**config.mk**
```make
export PLATFORM = asap7
export DESIGN_NAME = reaction_timer
export DESIGN_NICKNAME = d
export VERILOG_FILES = /design/src/rtl/reaction_timer_pkg.sv /design/src/rtl/reaction_timer_if.sv /design/src/rtl/bcd_sevseg.sv /design/src/rtl/reaction_timer_core.sv /design/src/rtl/reaction_timer.sv
export SDC_FILE = /design/constraint.sdc
export NUM_CORES = 1
export LEC_CHECK = 0
export BUFFER_PORTS_ARGS = -buffer_cell BUFx4_ASAP7_75t_R
export CORE_MARGIN = 1.5
export CORE_UTILIZATION = 50
export CORNER = BC
export CTS_BUF_LIST = BUFx8_ASAP7_75t_R
export DETAILED_ROUTE_END_ITERATION = 16
export PLACE_DENSITY = 0.69
export SYNTH_ARGS = -nofsm -noshare
export SYNTH_HDL_FRONTEND = slang
export SYNTH_SLANG_ARGS = --single-unit
export TNS_END_PERCENT = 5
```
**constraint.sdc**
```tcl
# times in ps, capacitances in fF
create_clock -name clock -period 290 [get_ports clock]
set_clock_uncertainty 15 [all_clocks]
set_input_delay 14.5 -clock clock [delete_from_list [all_inputs] [get_ports clock]]
set_output_delay 14.5 -clock clock [all_outputs]
set_load 1 [all_outputs]
```
**src/rtl/reaction_timer_pkg.sv**
```systemverilog
// Shared types and constants for the reaction timer: FSM states, segment
// glyph constants, and the LFSR feedback definition.
package reaction_timer_pkg;

    typedef enum logic [2:0] {
        IDLE,
        WAIT,
        RUN,
        DONE,
        FAULT
    } state_e;

    localparam logic [6:0] SEG_BLANK = 7'h00;
    localparam logic [6:0] SEG_DASH  = 7'h01;

    // Taps for x^8+x^6+x^5+x^4+1 on a left-shifting register (bits 7,5,4,3).
    localparam logic [7:0] LFSR_TAPS = 8'hB8;
    localparam logic [7:0] LFSR_SEED = 8'h01;

    function automatic logic [7:0] lfsr_next(input logic [7:0] cur);
        return {cur[6:0], ^(cur & LFSR_TAPS)};
    endfunction

endpackage

```
**src/rtl/reaction_timer_if.sv**
```systemverilog
// Player-facing signal bundle of the reaction timer: button/show_best in,
// display and status lamps out.
interface reaction_timer_if #(
    parameter int DIGITS = 3
);
    logic                  button;
    logic                  show_best;
    logic [7*DIGITS-1:0]   seg;
    logic                  led;
    logic                  false_start;
    logic                  overflow;

    modport master (
        output button, show_best,
        input  seg, led, false_start, overflow
    );

    modport slave (
        input  button, show_best,
        output seg, led, false_start, overflow
    );
endinterface

```
**src/rtl/bcd_sevseg.sv**
```systemverilog
// One BCD digit to active-high seven-segment glyph (bit 6 = a ... bit 0 = g);
// codes 10-15 are blanked.
module bcd_sevseg
    import reaction_timer_pkg::*;
(
    input  logic [3:0] value,
    output logic [6:0] seg
);

    always_comb begin
        unique case (value)
            4'd0:    seg = 7'h7E;
            4'd1:    seg = 7'h30;
            4'd2:    seg = 7'h6D;
            4'd3:    seg = 7'h79;
            4'd4:    seg = 7'h33;
            4'd5:    seg = 7'h5B;
            4'd6:    seg = 7'h5F;
            4'd7:    seg = 7'h70;
            4'd8:    seg = 7'h7F;
            4'd9:    seg = 7'h7B;
            default: seg = SEG_BLANK;
        endcase
    end

endmodule

```
**src/rtl/reaction_timer_core.sv**
```systemverilog
// Reaction timer engine: button synchronizer, tick divider, LFSR random wait,
// game FSM and BCD counter. Optional best-time register under BEST_TIME_EN.
module reaction_timer_core
    import reaction_timer_pkg::*;
#(
    parameter int DIGITS      = 3,
    parameter int TICK_DIV    = 50000,
    parameter int MIN_DELAY   = 1000,
    parameter int DELAY_SHIFT = 3
) (
    input  logic           clk,
    input  logic           rst_n,
    reaction_timer_if.slave bus
);

    localparam int TICK_W    = $clog2(TICK_DIV);
    localparam int DELAY_MAX = MIN_DELAY + (255 << DELAY_SHIFT);
    localparam int DELAY_W   = $clog2(DELAY_MAX + 1);

    logic                    sync1, sync2, hist;
    logic                    press;
    logic [TICK_W-1:0]       tick_cnt;
    logic                    tick;
    logic [7:0]              lfsr_q;
    state_e                  state_q, state_d;
    logic [DIGITS-1:0][3:0]  count_q, count_d, count_inc;
    logic [DELAY_W-1:0]      delay_q, delay_d, delay_load;
    logic                    ovf_q, ovf_d;
    logic                    all_nines;
    logic                    carry;
    logic [DIGITS-1:0][3:0]  disp;
    logic [7*DIGITS-1:0]     seg_all;

    assign press      = sync2 & ~hist;
    assign tick       = (tick_cnt == TICK_W'(TICK_DIV - 1));
    assign delay_load = DELAY_W'(MIN_DELAY) + (DELAY_W'(lfsr_q) << DELAY_SHIFT);

    always_comb begin
        carry     = 1'b1;
        all_nines = 1'b1;
        count_inc = count_q;
        for (int k = 0; k < DIGITS; k++) begin
            if (count_q[k] != 4'd9) all_nines = 1'b0;
            if (carry) begin
                if (count_q[k] == 4'd9) begin
                    count_inc[k] = 4'd0;
                end else begin
                    count_inc[k] = count_q[k] + 4'd1;
                    carry        = 1'b0;
                end
            end
        end
    end

    // NOTE: every output of this block gets a default first so no path leaves
    // a variable unassigned, which would otherwise infer a latch.
    always_comb begin
        state_d = state_q;
        count_d = count_q;
        delay_d = delay_q;
        ovf_d   = ovf_q;
        unique case (state_q)
            IDLE: if (press) begin
                delay_d = delay_load;
                count_d = '0;
                state_d = WAIT;
            end
            WAIT: if (press) begin
                state_d = FAULT;
            end else if (tick) begin
                delay_d = delay_q - 1'b1;
                if (delay_q == DELAY_W'(1)) state_d = RUN;
            end
            RUN: if (press) begin
                state_d = DONE;
            end else if (tick) begin
                if (all_nines) begin
                    ovf_d   = 1'b1;
                    state_d = DONE;
                end else begin
                    count_d = count_inc;
                end
            end
            DONE, FAULT: if (press) begin
                ovf_d   = 1'b0;
                state_d = IDLE;
            end
            default: state_d = IDLE;
        endcase
    end

    // NOTE: state is updated with non-blocking assignments so every flop
    // samples the pre-edge values, independent of statement order.
    always_ff @(posedge clk) begin
        if (!rst_n) begin
            sync1    <= 1'b0;
            sync2    <= 1'b0;
            hist     <= 1'b0;
            tick_cnt <= '0;
            lfsr_q   <= LFSR_SEED;
            state_q  <= IDLE;
            count_q  <= '0;
            delay_q  <= '0;
            ovf_q    <= 1'b0;
        end else begin
            sync1    <= bus.button;
            sync2    <= sync1;
            hist     <= sync2;
            tick_cnt <= tick ? '0 : tick_cnt + 1'b1;
            lfsr_q   <= lfsr_next(lfsr_q);
            state_q  <= state_d;
            count_q  <= count_d;
            delay_q  <= delay_d;
            ovf_q    <= ovf_d;
        end
    end

`ifdef BEST_TIME_EN
    logic [DIGITS-1:0][3:0] best_q;

    // Only a press-terminated run can improve the record; overflow never does.
    always_ff @(posedge clk) begin
        if (!rst_n) begin
            best_q <= {DIGITS{4'd9}};
        end else if (state_q == RUN && press && count_q < best_q) begin
            best_q <= count_q;
        end
    end

    assign disp = bus.show_best ? best_q : count_q;
`else
    logic unused_show_best;
    assign unused_show_best = bus.show_best;
    assign disp             = count_q;
`endif

    for (genvar k = 0; k < DIGITS; k++) begin : g_digit
        logic [6:0] glyph;
        bcd_sevseg u_dec (
            .value (disp[k]),
            .seg   (glyph)
        );
        assign seg_all[7*k +: 7] = (state_q == FAULT) ? SEG_DASH : glyph;
    end

    assign bus.seg         = seg_all;
    assign bus.led         = (state_q == RUN);
    assign bus.false_start = (state_q == FAULT);
    assign bus.overflow    = ovf_q;

endmodule

```
**src/rtl/reaction_timer.sv**
```systemverilog
// Reaction timer top: flat player ports bundled onto the internal interface
// feeding the core. Optional best-time feature: define BEST_TIME_EN.
module reaction_timer
    import reaction_timer_pkg::*;
#(
    parameter int DIGITS      = 3,
    parameter int TICK_DIV    = 50000,
    parameter int MIN_DELAY   = 1000,
    parameter int DELAY_SHIFT = 3
) (
    input  logic                clock,
    input  logic                ar,
    input  logic                button,
    input  logic                show_best,
    output logic [7*DIGITS-1:0] seg,
    output logic                led,
    output logic                false_start,
    output logic                overflow
);

    reaction_timer_if #(.DIGITS(DIGITS)) bus ();

    assign bus.button    = button;
    assign bus.show_best = show_best;
    assign seg           = bus.seg;
    assign led           = bus.led;
    assign false_start   = bus.false_start;
    assign overflow      = bus.overflow;

    reaction_timer_core #(
        .DIGITS      (DIGITS),
        .TICK_DIV    (TICK_DIV),
        .MIN_DELAY   (MIN_DELAY),
        .DELAY_SHIFT (DELAY_SHIFT)
    ) u_core (
        .clk   (clock),
        .rst_n (ar),
        .bus   (bus)
    );

endmodule
```
=== After elaboration in Yosys (flattened, before gate mapping) ===
Memories as Yosys holds them, arrays and structs flattened. A register that Yosys moved wholly into a read port is not among the register bits.
Index checks and enable logic that the tools add are counted.
W data, S select, Z words.

* Register bits: 55
* Latch bits: 0
* Memory bits (writable): 0
* Bits in read-only memories: 336
* Output and inout port bits: 24
* Memories: 3

* $add $sub $neg: 6
* Multipliers: 0
* Div/mod/pow operators: 0
* $lt $le $gt $ge: 0
* Eq/ne operators: 26
* Shift-type cells: 0
* Multiplexer cells: 43
* Bitwise operators: 3
* Reductions and logical operators: 13

{| class="wikitable"
|+ Memory list
! name !! depth !! width !! rd ports !! clocked after Yosys merged registers in !! write ports !! RTL line !! text
|-
| (name not given) || 16 || 7 || 1 || 1 || 0 || bcd_sevseg.sv:11 || <nowiki>unique case (value)</nowiki>
|-
| (name not given) || 16 || 7 || 1 || 1 || 0 || bcd_sevseg.sv:11 ||
|-
| (name not given) || 16 || 7 || 1 || 1 || 0 || bcd_sevseg.sv:11 ||
|}

{| class="wikitable"
|+ Operator list
! operator !! count
|-
| $mux W12 || 7
|-
| $pmux W12 S2 || 2
|-
| $mux W4 || 11
|-
| $mux W3 || 8
|-
| $mux W7 || 3
|-
| $reduce_and A6 Y1 || 3
|-
| $add A16 B1 Y16 const B || 1
|-
| $eq A16 B16 Y1 const B || 1
|-
| $ne A2 B1 Y1 const B || 7
|-
| $add A10 B11 Y12 const A || 1
|-
| $add A4 B1 Y4 const B || 3
|-
| $eq A12 B1 Y1 const B || 1
|-
| $eq A4 B4 Y1 const B || 3
|-
| $ne A3 B1 Y1 const B || 4
|-
| $ne A4 B4 Y1 const B || 3
|-
| $pmux W3 S4 || 1
|-
| $sub A12 B1 Y12 const B || 1
|-
| $mux W1 || 10
|-
| $reduce_and A5 Y1 || 2
|-
| $reduce_xor A8 Y1 || 1
|-
| $eq A3 B2 Y1 const B || 2
|-
| $ne A2 B2 Y1 const B || 3
|-
| $reduce_bool A2 Y1 || 3
|-
| $reduce_and A4 Y1 || 1
|-
| 7 further kinds || 9
|}

=== Longest topological paths before layout ===
Gate-level depths: netlist of run 1.

* Depth in word-level cells: 10
* Mapped depth: 11
* Gate-level depth less buffers: 11

=== Cells and area by module ===
A second synthesis of run 1 with hierarchy kept.

* Cells, all modules: 435
* Area total of the unflattened synthesis: 52.401 µm²

{| class="wikitable"
|+ Modules (own cells, without submodules)
! module !! times used !! cells each !! area an instance (µm²) !! seq. area each (µm²)
|-
| reaction_timer_core || 1 || 364 || 45.300 || 16.038
|-
| bcd_sevseg at u_core.g_digit[0].u_dec ... || 2 || 23 || 2.318 || 0.000
|-
| bcd_sevseg at u_core.g_digit[1].u_dec || 1 || 25 || 2.464 || 0.000
|}

=== Worst setup path after synthesis of run 1 ===
OpenSTA, ideal clock, no wires.

* Path type: register -> register
* From: reg u_core.tick_cnt[0]
* To: reg, netlist name u_core.g_digit[1].u_dec.seg[3]
* Library setup time: 15.2 ps
* Arrival time: 281.9 ps
* Path slack: -22.1 ps
* Cell stages (with the launch flop): 12
* Path through: DFFHQNx1 OR4x2 OR5x1 BUFx6f OR3x1 OA211x2 OR3x1 NAND2x2 INVx6 NOR2x2 OR2x2 AND3x2

* Word-level cells in the longest chain between the ends: 5

{| class="wikitable"
|+ Ends and longest elaborated chain
! element !! RTL line !! text
|-
| start, declared || reaction_timer_core.sv:22 || <nowiki>logic [TICK_W-1:0] tick_cnt;</nowiki>
|-
| start signal, assigned || reaction_timer_core.sv:109 || <nowiki>tick_cnt <= tick ? '0 : tick_cnt + 1'b1;</nowiki>
|-
| $eq A16 B16 Y1 || reaction_timer_core.sv:35 || <nowiki>assign tick = (tick_cnt == TICK_W'(TICK_DIV - 1));</nowiki>
|-
| $ne A2 B1 Y1 (no source line) || n/a ||
|-
| $reduce_and A6 Y1 (no source line) || n/a ||
|-
| $mux W4 (no source line) (2 in series) || n/a ||
|}

No other way between the ends.
A chain may end at the register's enable or synchronous reset.

=== Worst setup path after layout of run 1 ===
* From: reg u_core.tick_cnt[0]
* To: reg, netlist name u_core.g_digit[1].u_dec.seg[3]

* Word-level cells in the longest chain between the ends: 5

{| class="wikitable"
|+ Ends and longest elaborated chain
! element !! RTL line
|-
| $eq A16 B16 Y1 || reaction_timer_core.sv:35
|-
| $ne A2 B1 Y1 (no source line) || n/a
|-
| $reduce_and A6 Y1 (no source line) || n/a
|-
| $mux W4 (no source line) (2 in series) || n/a
|}

No other way between the ends.

==> results of run 1 <==
[kinds of logic (layout without fill, tap and decap cells)]
group	count (synthesis)	count (layout)	share of synthesized area (%)
AO/OA/AOI/OAI	104	104	21.5
XOR/XNOR	16	16	4.25
buffers and inverters	67	148	6.34
flip-flops	76	76	36.5
AND/OR/NAND/NOR	202	202	31.4
[final cells by class]
type,count,area (µm²)
Clock buffer,10,1.75
Sequential cell,76,22.2
Clock inverter,6,0.379
Fill cell,629,46.9
Inverter,46,2.19
Multi-Input combinational cell,322,34.8
Timing Repair Buffer,86,7.96
Tap cell,80,2.33
[worst reg2reg max path: stages, from the launching register on]
cell,delay [ps]
DFFHQNx1,39
OR4x2,37
OR5x2,43
OR3x1,29
OA211x2,24
OR3x1,24
NAND2x2,16
INVx6,8
NOR2x2,11
OR2x2,19
AND3x2,20
[per-stage QoR]
step | hold WS (ps) | cell area [µm²]
6_report | 4.04 | 71.5
5_1_grt | 4.11 | 71.5
4_1_cts | 1.80 | 71.4
3_5_place_dp | 18.3 | 69.0
3_3_place_gp | 18.0 | 69.0
2_1_floorplan | 1.65 | 60.7
[layer usage]
| metal | global-route usage [%] | wire length [µm] | up-vias |
|---|---|---|---|
| M1 | - | - | 1776 |
| M2 | 14.2 | 421 | 2257 |
| M3 | 14.1 | 533 | 139 |
| M4 | 1.51 | 56 | 20 |
| M5 | 2.29 | 22 | 0 |
| M6 | 0 | 0 | 0 |
| M7 | 0 | 0 | - |
[flip-flops by register name, indices dropped and copies added, names as in the netlist]
| name | count |
|---|---|
| u_core.state_q | 3 |
| u_core.sync2 | 1 |
| u_core.lfsr_q | 8 |
| u_core.count_q | 12 |
| u_core.hist | 1 |
| u_core.sync1 | 1 |
| u_core.g_digit.u_dec.seg | 21 |
| u_core.tick_cnt | 16 |
| u_core.delay_q | 12 |
| u_core.bus.overflow | 1 |
[power by group through the flow]
stage                     clock (W)  combinational (W)  sequential, W
after global placement            0          0.0000921       0.000425
after CTS                  0.000313          0.0000948       0.000413
after global routing       0.000325          0.0000987       0.000413
final                      0.000309          0.0000948       0.000413
after floorplan                   0          0.0000771       0.000426
after detailed placement          0          0.0000932       0.000425
[repair_timing]
action                                 4_1_cts  5_1_grt
endpoints found under the hold margin        4        0
hold buffers                                 4        0
pin swaps                                    0        2
setup endpoints to repair                    3       14
setup buffers                                0        0
gates resized for setup                      0        4
[path summary, 6_finish.rpt]
kind | depth (start not counted) | from | endpoint
min | 3 | ar | u_core.count_q[0]
max | 10 | u_core.tick_cnt[0] | u_core.g_digit[1].u_dec.seg[3]
min reg2reg | 1 | u_core.sync1 | u_core.sync2
max reg2reg | 10 | u_core.tick_cnt[0] | u_core.g_digit[1].u_dec.seg[3]
[cell usage in the layout, fill, tap and decap left out, types with 2 or more instances in the layout]
master and count:
XNOR2x2 11, NOR3x1 2, AOI21x1 7, NAND2x2 3
BUFx4 26, OR3x1 25, AO21x1 19, OA21x2 16
INVx1 42, OR2x2 9, NOR2x1 34, AO22x1 2
OR4x2 2, XOR2x2 4, AND5x1 4, OR5x1 5
OA211x2 23, AND3x1 30, OA31x2 5, AO221x1 6
BUFx2 4, BUFx8 10, INVx3 4, OAI21x1 11
INVx2 4, AND4x1 11, AO21x2 2, DFFHQNx1 76
BUFx6f 2, OR4x1 9, AO32x1 2, NOR2x2 2
OAI22x1 3, NAND2x1 40, AND2x2 20, AO211x2 2
BUFx3 54, AO31x2 6
==> results.yml, run 1 <==
clock_network:
  cts_sinks: 76
  cts_tree: "built"
  clockRootBuffer: "BUFx8"
  clock_tree.buffer_depth: 2
  cts_htree_levels: 3
  worstSkewPairLatency_ps: 41
  clk_pin_slew_ps: 12
  numCtsBuffers: 9
layout:
  drive_above_1_share_pct: 39.6
  area_growth_pct: 17.9
  n_antenna_cell: 0
  fin_util_pct: 60.4
  fin_cells: 626
  final_nets: 545
setup_path:
  cp.required_ps: 308
  worstPathBufferInverterCount: 1
  rrSetupSlack_ps: 0.2
  start_kind: "flop"
  crit_chain: "OR4x2, OR5x2, OR3x1, OA211x2, OR3x1, NAND2x2, INVx6, NOR2x2, OR2x2, AND3x2"
  cp-end-kind: "flop"
  crit_path_max_fanout: 4
  arrival_ps: 308
  slowest_stage: "OR5x2"
  max_stage_delay_ps: 43
  crit_family: "simple AND/OR/NAND/NOR gates"
  crit_type: "flop to flop"
  crit_path_frequent_cell: "OR3x1"
routing:
  vias: 4192
  routed_wl_um: 1030
  drcViolationCount: 0
  ant_nets: 0
  drtPass1Iterations: 4
  drt_iter0_drc: 102
  viasPerCell: 6.70
  routedWlPerCell_um: 1.65
pwr:
  sw_frac_of_total_pct: 24.4
  power_w: 0.000816
  power.switching_w: 0.000199
  p_per_area_nw_per_um2: 11400
  pwr-share-comb_pct: 11.6
  power.internal_w: 0.000617
  p_leak_nw: 52.9
  seqPwrFrac_pct: 50.5
  clkPwrFrac_pct: 37.8
  vdd_drop_max_mv: 6.66
place:
  dpl.cell_count: 606
  port_buffers: 26
  gp_congestion: 0.550
  hpwl_um: 779
  dp_slack_ps: -6.27
synthesis:
  synth_common_cells: "DFFHQNx1, INVx1, NAND2x1, NOR2x1, AND3x1"
  synth_area_um2: 60.7
  ys_seq_area_share_pct: 36.5
  yosys.area.top_type: "DFFHQNx1"
  synth_cells: 465
  synth.avg_cell_area_um2: 0.130
  synth_nets: 469
  yosys.cell_types.count: 42
  yosysMostFrequentCell: "DFFHQNx1"
  synth_ff_type: "DFFHQNx1"
  synth_top_area_share_pct: 36.5
  ys_ff_latch: 76
  yosys_warnings: 1
  synth.area.top_cells: "DFFHQNx1, NAND2x1, NOR2x1, OA211x2, AND3x1"
  postSynth.asyncResetShare_pct: 0
global_route:
  grt_pass1_wl_um: 1740
  grt_overflow: 0
  grt_max_degree: 24
  grt_use_total_pct: 6.62
  grt_pass1_vias: 3980
worst_hold_path:
  holdCritPathClass: "primary input to flop"
sta:
  maxSlewViolCount: 0
  setup_slack_ps: 0.220
  timing.final.crit_share_pct: 99.9
  hold_viol_final: 0
  report.final.setup_viol: 0
  grt_setup_unrepaired: "true"
  slew-limit-headroom_pct: 77.7
  max_freq_ghz: 3.45
  worst_slew_pin_slew_ps: 71.3
  tns_ps: 0
  finalCriticalPeriod_ps: 290
floorplan:
  core_area_um2: 118
  rows: 40
  dieArea_um2: 196
  io_pins: 28
  initial_utilization_pct: 51.2
  die_h_um: 14.0
  die_w_um: 14.0
run:
  max_cap_viol_count: 0
run_status:
  status: "finished, final reports clean"
Note: power is estimated with default switching activity, not from simulation.
==> run 2, diff against run 1 <==
Settings changed: CORE_UTILIZATION 50 to 35, PLACE_DENSITY 0.69 to 0.52.
==> results.yml, run 2 (same netlist as run 1, synthesis figures left out) <==
run_status:
  status: "finished, final reports clean"
pwr:
  p_leak_nw: 54.2
  p_per_area_nw_per_um2: 11100
  power_w: 0.000811
  vdd_drop_max_mv: 3.09
global_route:
  grt_use_m4_pct: 1.46
  grt_util_m3_pct: 9.77
  grt_use_total_pct: 5.05
  m2_usage_pct: 11.6
  grt_pass1_vias: 3875
  grt_max_degree: 31
  grt_overflow: 0
  grt_pass1_wl_um: 1760
  busiest_layer: "M2"
sta:
  worst_slew_pin_slew_ps: 71.7
  hold_viol_final: 0
  grt_setup_unrepaired: "true"
  setup_slack_ps: 2.31
  hold-worst-slack_ps: 8.32
  report.final.setup_viol: 0
  max_freq_ghz: 3.48
  slew-limit-headroom_pct: 77.6
  finalCriticalPeriod_ps: 288
  timing.final.crit_share_pct: 99.2
  maxSlewViolCount: 0
routing:
  ant_nets: 0
  viasPerCell: 6.45
  vias: 4214
  drtPass1Iterations: 4
  drcViolationCount: 0
  routedWlPerCell_um: 1.64
  drt_iter0_drc: 93
  routed_wl_um: 1070
clock_network:
  worstSkewPairLatency_ps: 41
  cts_sinks: 76
  cts_tree: "built"
  cts_htree_levels: 3
  clockRootBuffer: "BUFx8"
  numCtsBuffers: 9
  clk_pin_slew_ps: 13
  clock_tree.buffer_depth: 2
layout:
  final_nets: 556
  fin_cells: 653
  n_antenna_cell: 0
  final_cell_mix: "DFFHQNx1, BUFx3, INVx1, NAND2x1, NOR2x1"
  area_growth_pct: 20.2
  multi_input_area_um2: 34.7
  mostFrequentLayoutCell: "DFFHQNx1"
  largest_reg_flops: 21
  drive_above_1_share_pct: 41.1
  regArea_um2: 22.2
  n_fill_cell: 861
floorplan:
  rows: 48
  core_area_um2: 170
  initial_utilization_pct: 35.7
  die_w_um: 16.2
  dieArea_um2: 261
  io_pins: 28
  die_h_um: 16.2
setup_path:
  start_kind: "flop"
  arrival_ps: 306
  worstPathBufferInverterCount: 1
  cp-end-kind: "flop"
  crit_path_max_fanout: 4
  crit_type: "flop to flop"
  cp.required_ps: 308
  crit_chain: "OR2x2, OR5x1, OR3x1, OA211x2, OR3x1, NAND2x2, INVx6, NOR2x2, OR2x2, AND3x2"
  slowest_stage: "OR5x1"
  max_stage_delay_ps: 48
  crit_family: "simple AND/OR/NAND/NOR gates"
run:
  max_cap_viol_count: 0
place:
  dpl.cell_count: 627
  hpwl_um: 804
  dp_slack_ps: -10.8
  port_buffers: 26
  gp_congestion: 0.534
worst_hold_path:
  holdCritPathClass: "primary input to flop"
==> run 2: area by class of cell <==
class / count / area share, %
clock inverters: 7 / 0.700
well taps: 96 / 3.84
inverters: 46 / 3.00
repair buffers: 97 / 12.2
flip-flops and latches: 76 / 30.4
multi-input cells: 322 / 47.7
clock buffers: 9 / 2.16
==> run 2: report_power, final <==
group / internal (W) / switching [W]
sequential: 0.000405 / 0.00000775
combinational: 0.0000492 / 0.0000459
clock: 0.000152 / 0.000152
total: 0.000606 / 0.000205
==> run 2: path summary, 6_finish.rpt <==
check	start	endpoint	slack (ps)	cells after the start
worst min register to register	u_core.sync1	u_core.sync2	19	1
worst max register to register	u_core.tick_cnt[8]	u_core.g_digit[1].u_dec.seg[3]	2	10
worst min-delay path	ar	u_core.sync2	8	4
worst max-delay path	u_core.tick_cnt[8]	u_core.g_digit[1].u_dec.seg[3]	2	10
==> run 2: through the flow <==
stage | util (%) | area [µm²] | setup TNS [ps]
6_report | 42.9 | 72.9 | 0
2_1_floorplan | - | 60.7 | -122
3_3_place_gp | 41.1 | 69.9 | -35.0
3_5_place_dp | 41.1 | 69.9 | -66.7
4_1_cts | 42.6 | 72.5 | -16.4
5_1_grt | 42.9 | 72.9 | -34.5
==> run 2: tightest hold or removal path: stages <==
cell and delay (ps):
BUFx2 11, BUFx4 18, INVx1 20, NOR2x1 11
==> run 2: timing repair <==
| item | in CTS | in global routing |
|---|---|---|
| hold buffers | 4 | 0 |
| gates cloned | 0 | 0 |
| gates resized for setup | 1 | 2 |
| endpoints found under the hold margin | 2 | 0 |
| setup buffers | 2 | 4 |
| pin swaps | 7 | 12 |
| setup endpoints to repair | 7 | 16 |
==> run 2: per-layer routing <==
layer	share of wire [%]	up-vias	routed length, µm
M7	0	-	0
M6	0	0	0
M5	1.9	0	20
M4	5.9	17	63
M3	48	143	516
M2	44	2255	470
M1	-	1799	-
==> run 3, diff against run 2 <==
Settings changed: CORE_ASPECT_RATIO set to 0.5.
==> results.yml, run 3 (same netlist as run 1, synthesis figures left out) <==
run_status:
  status: "finished, final reports clean"
routing:
  drtPass1Iterations: 3
  wl_m2_um: 512
  m4RoutedLength_um: 58
  drt_iter0_drc: 71
  viasPerCell: 6.66
  routed_wl_um: 1090
  routed-wl-m3_um: 497
  vias: 4158
  ant_nets: 0
  routedWlPerCell_um: 1.74
  drcViolationCount: 0
pwr:
  p_leak_nw: 54.6
  p_per_area_nw_per_um2: 11300
  vdd_drop_max_mv: 3.10
sta:
  maxSlewViolCount: 0
  grt_setup_unrepaired: "true"
  max_freq_ghz: 3.46
  report.final.setup_viol: 0
  finalCriticalPeriod_ps: 289
  setup_slack_ps: 0.567
  tns_ps: 0
  worst_slew_pin_slew_ps: 67.0
  hold_viol_final: 0
  timing.final.crit_share_pct: 99.8
  slew-limit-headroom_pct: 79.0
layout:
  final_cell_mix: "DFFHQNx1, BUFx3, INVx1, NAND2x1, NOR2x1"
  n_antenna_cell: 0
  final_nets: 556
  mostFrequentLayoutCell: "DFFHQNx1"
  drive_above_1_share_pct: 41.2
  area_growth_pct: 19.2
  fin_area_um2: 72.3
  fin_util_pct: 42.4
  largest_reg_flops: 21
setup_path:
  crit_type: "flop to flop"
  cp.required_ps: 307
  crit_path_max_fanout: 4
  worstRegToRegCells: 10
  arrival_ps: 307
  rr_endpoint: "u_core.g_digit[1].u_dec.seg[3]"
  rrSetupSlack_ps: 0.6
  cp-end-kind: "flop"
  start_kind: "flop"
  r2r_start: "u_core.tick_cnt[0]"
place:
  hpwl_um: 815
  port_buffers: 26
  placed_area_um2: 69.8
  dp_slack_ps: -5.14
  gp_congestion: 0.550
global_route:
  grt_pass1_wl_um: 1840
  grt_pass1_vias: 3961
  grt_max_degree: 25
  grt_use_total_pct: 5.21
  grt_overflow: 0
clock_network:
  clockRootBuffer: "BUFx8"
  post-cts-setup-buffers: 0
  cts_tree: "built"
  cts_htree_levels: 3
  cts_sinks: 76
  worstSkewPairLatency_ps: 41
  clk_pin_slew_ps: 12
  numCtsBuffers: 9
  clock_tree.buffer_depth: 2
floorplan:
  rows: 34
  die_h_um: 12.3
  core_area_um2: 171
  dieArea_um2: 266
  initial_utilization_pct: 35.6
  io_pins: 28
  die_w_um: 21.6
run:
  max_cap_viol_count: 0
worst_hold_path:
  hp-start: "ar"
  holdCritPathClass: "primary input to flop"
  min_to: "u_core.count_q[5]"
  hold_path_depth: 4
==> run 3: final cells by class <==
| class | instances | area (µm²) |
|---|---|---|
| Clock buffer | 10 | 1.75 |
| Clock inverter | 5 | 0.335 |
| Fill cell | 842 | 98.2 |
| Inverter | 46 | 2.19 |
| Multi-Input combinational cell | 322 | 34.8 |
| Sequential cell | 76 | 22.2 |
| Tap cell | 68 | 1.98 |
| Timing Repair Buffer | 97 | 9.10 |
==> run 3: stage by stage <==
stage / hold WS, ps / instances / total power (W)
6_report: 2.78 / 624 / 0.000816
5_1_grt: 2.38 / 624 / 0.000839
4_1_cts: 0.815 / 624 / 0.000823
3_5_place_dp: 18.1 / 605 / 0.000520
3_3_place_gp: 18.2 / 605 / 0.000520
2_1_floorplan: 1.65 / 465 / 0.000503
==> run 3: metal layers <==
layer,GRT usage (%),part of all wire [%]
M2,12.7,47
M6,0,0
M4,1.58,5.3
M5,1.14,1.7
M3,9.92,46
M7,0,0
==> run 3: worst max path at each step <==
stage                       startpoint                             end  slack (ps)  cells past startpoint
global route        u_core.tick_cnt[0]  u_core.g_digit[1].u_dec.seg[3]          -6                     10
global placement    u_core.tick_cnt[0]  u_core.g_digit[1].u_dec.seg[3]          -4                     10
detailed placement  u_core.tick_cnt[0]  u_core.g_digit[1].u_dec.seg[3]          -5                     10
floorplan           u_core.tick_cnt[0]  u_core.g_digit[1].u_dec.seg[3]         -18                     10
finish              u_core.tick_cnt[0]  u_core.g_digit[1].u_dec.seg[3]         0.6                     10
CTS                 u_core.tick_cnt[0]  u_core.g_digit[1].u_dec.seg[3]          -1                     10
==> run 3: timing repair <==
| action | 4_1_cts | 5_1_grt |
|---|---|---|
| endpoints found under the hold margin | 3 | 0 |
| setup endpoints to repair | 3 | 13 |
| hold buffers | 4 | 0 |
| resized for setup | 0 | 5 |
| pin swaps | 0 | 4 |
==> run 3: critical path, stage by stage, from the launching register on <==
cell and delay (ps):
DFFHQNx1 38, OR4x2 36, OR5x2 43, OR3x1 29, OA211x2 24, OR3x1 24, NAND2x2 16, INVx6 8
NOR2x2 11, OR2x2 18, AND3x2 20
==> run 3: where the power goes <==
| part | total, W | internal, W | switching, W |
|---|---|---|---|
| Combinational | 0.0000955 | 0.0000496 | 0.0000458 |
| Clock | 0.000308 | 0.000163 | 0.000145 |
| Sequential | 0.000413 | 0.000405 | 0.00000770 |
| Total | 0.000816 | 0.000617 | 0.000199 |
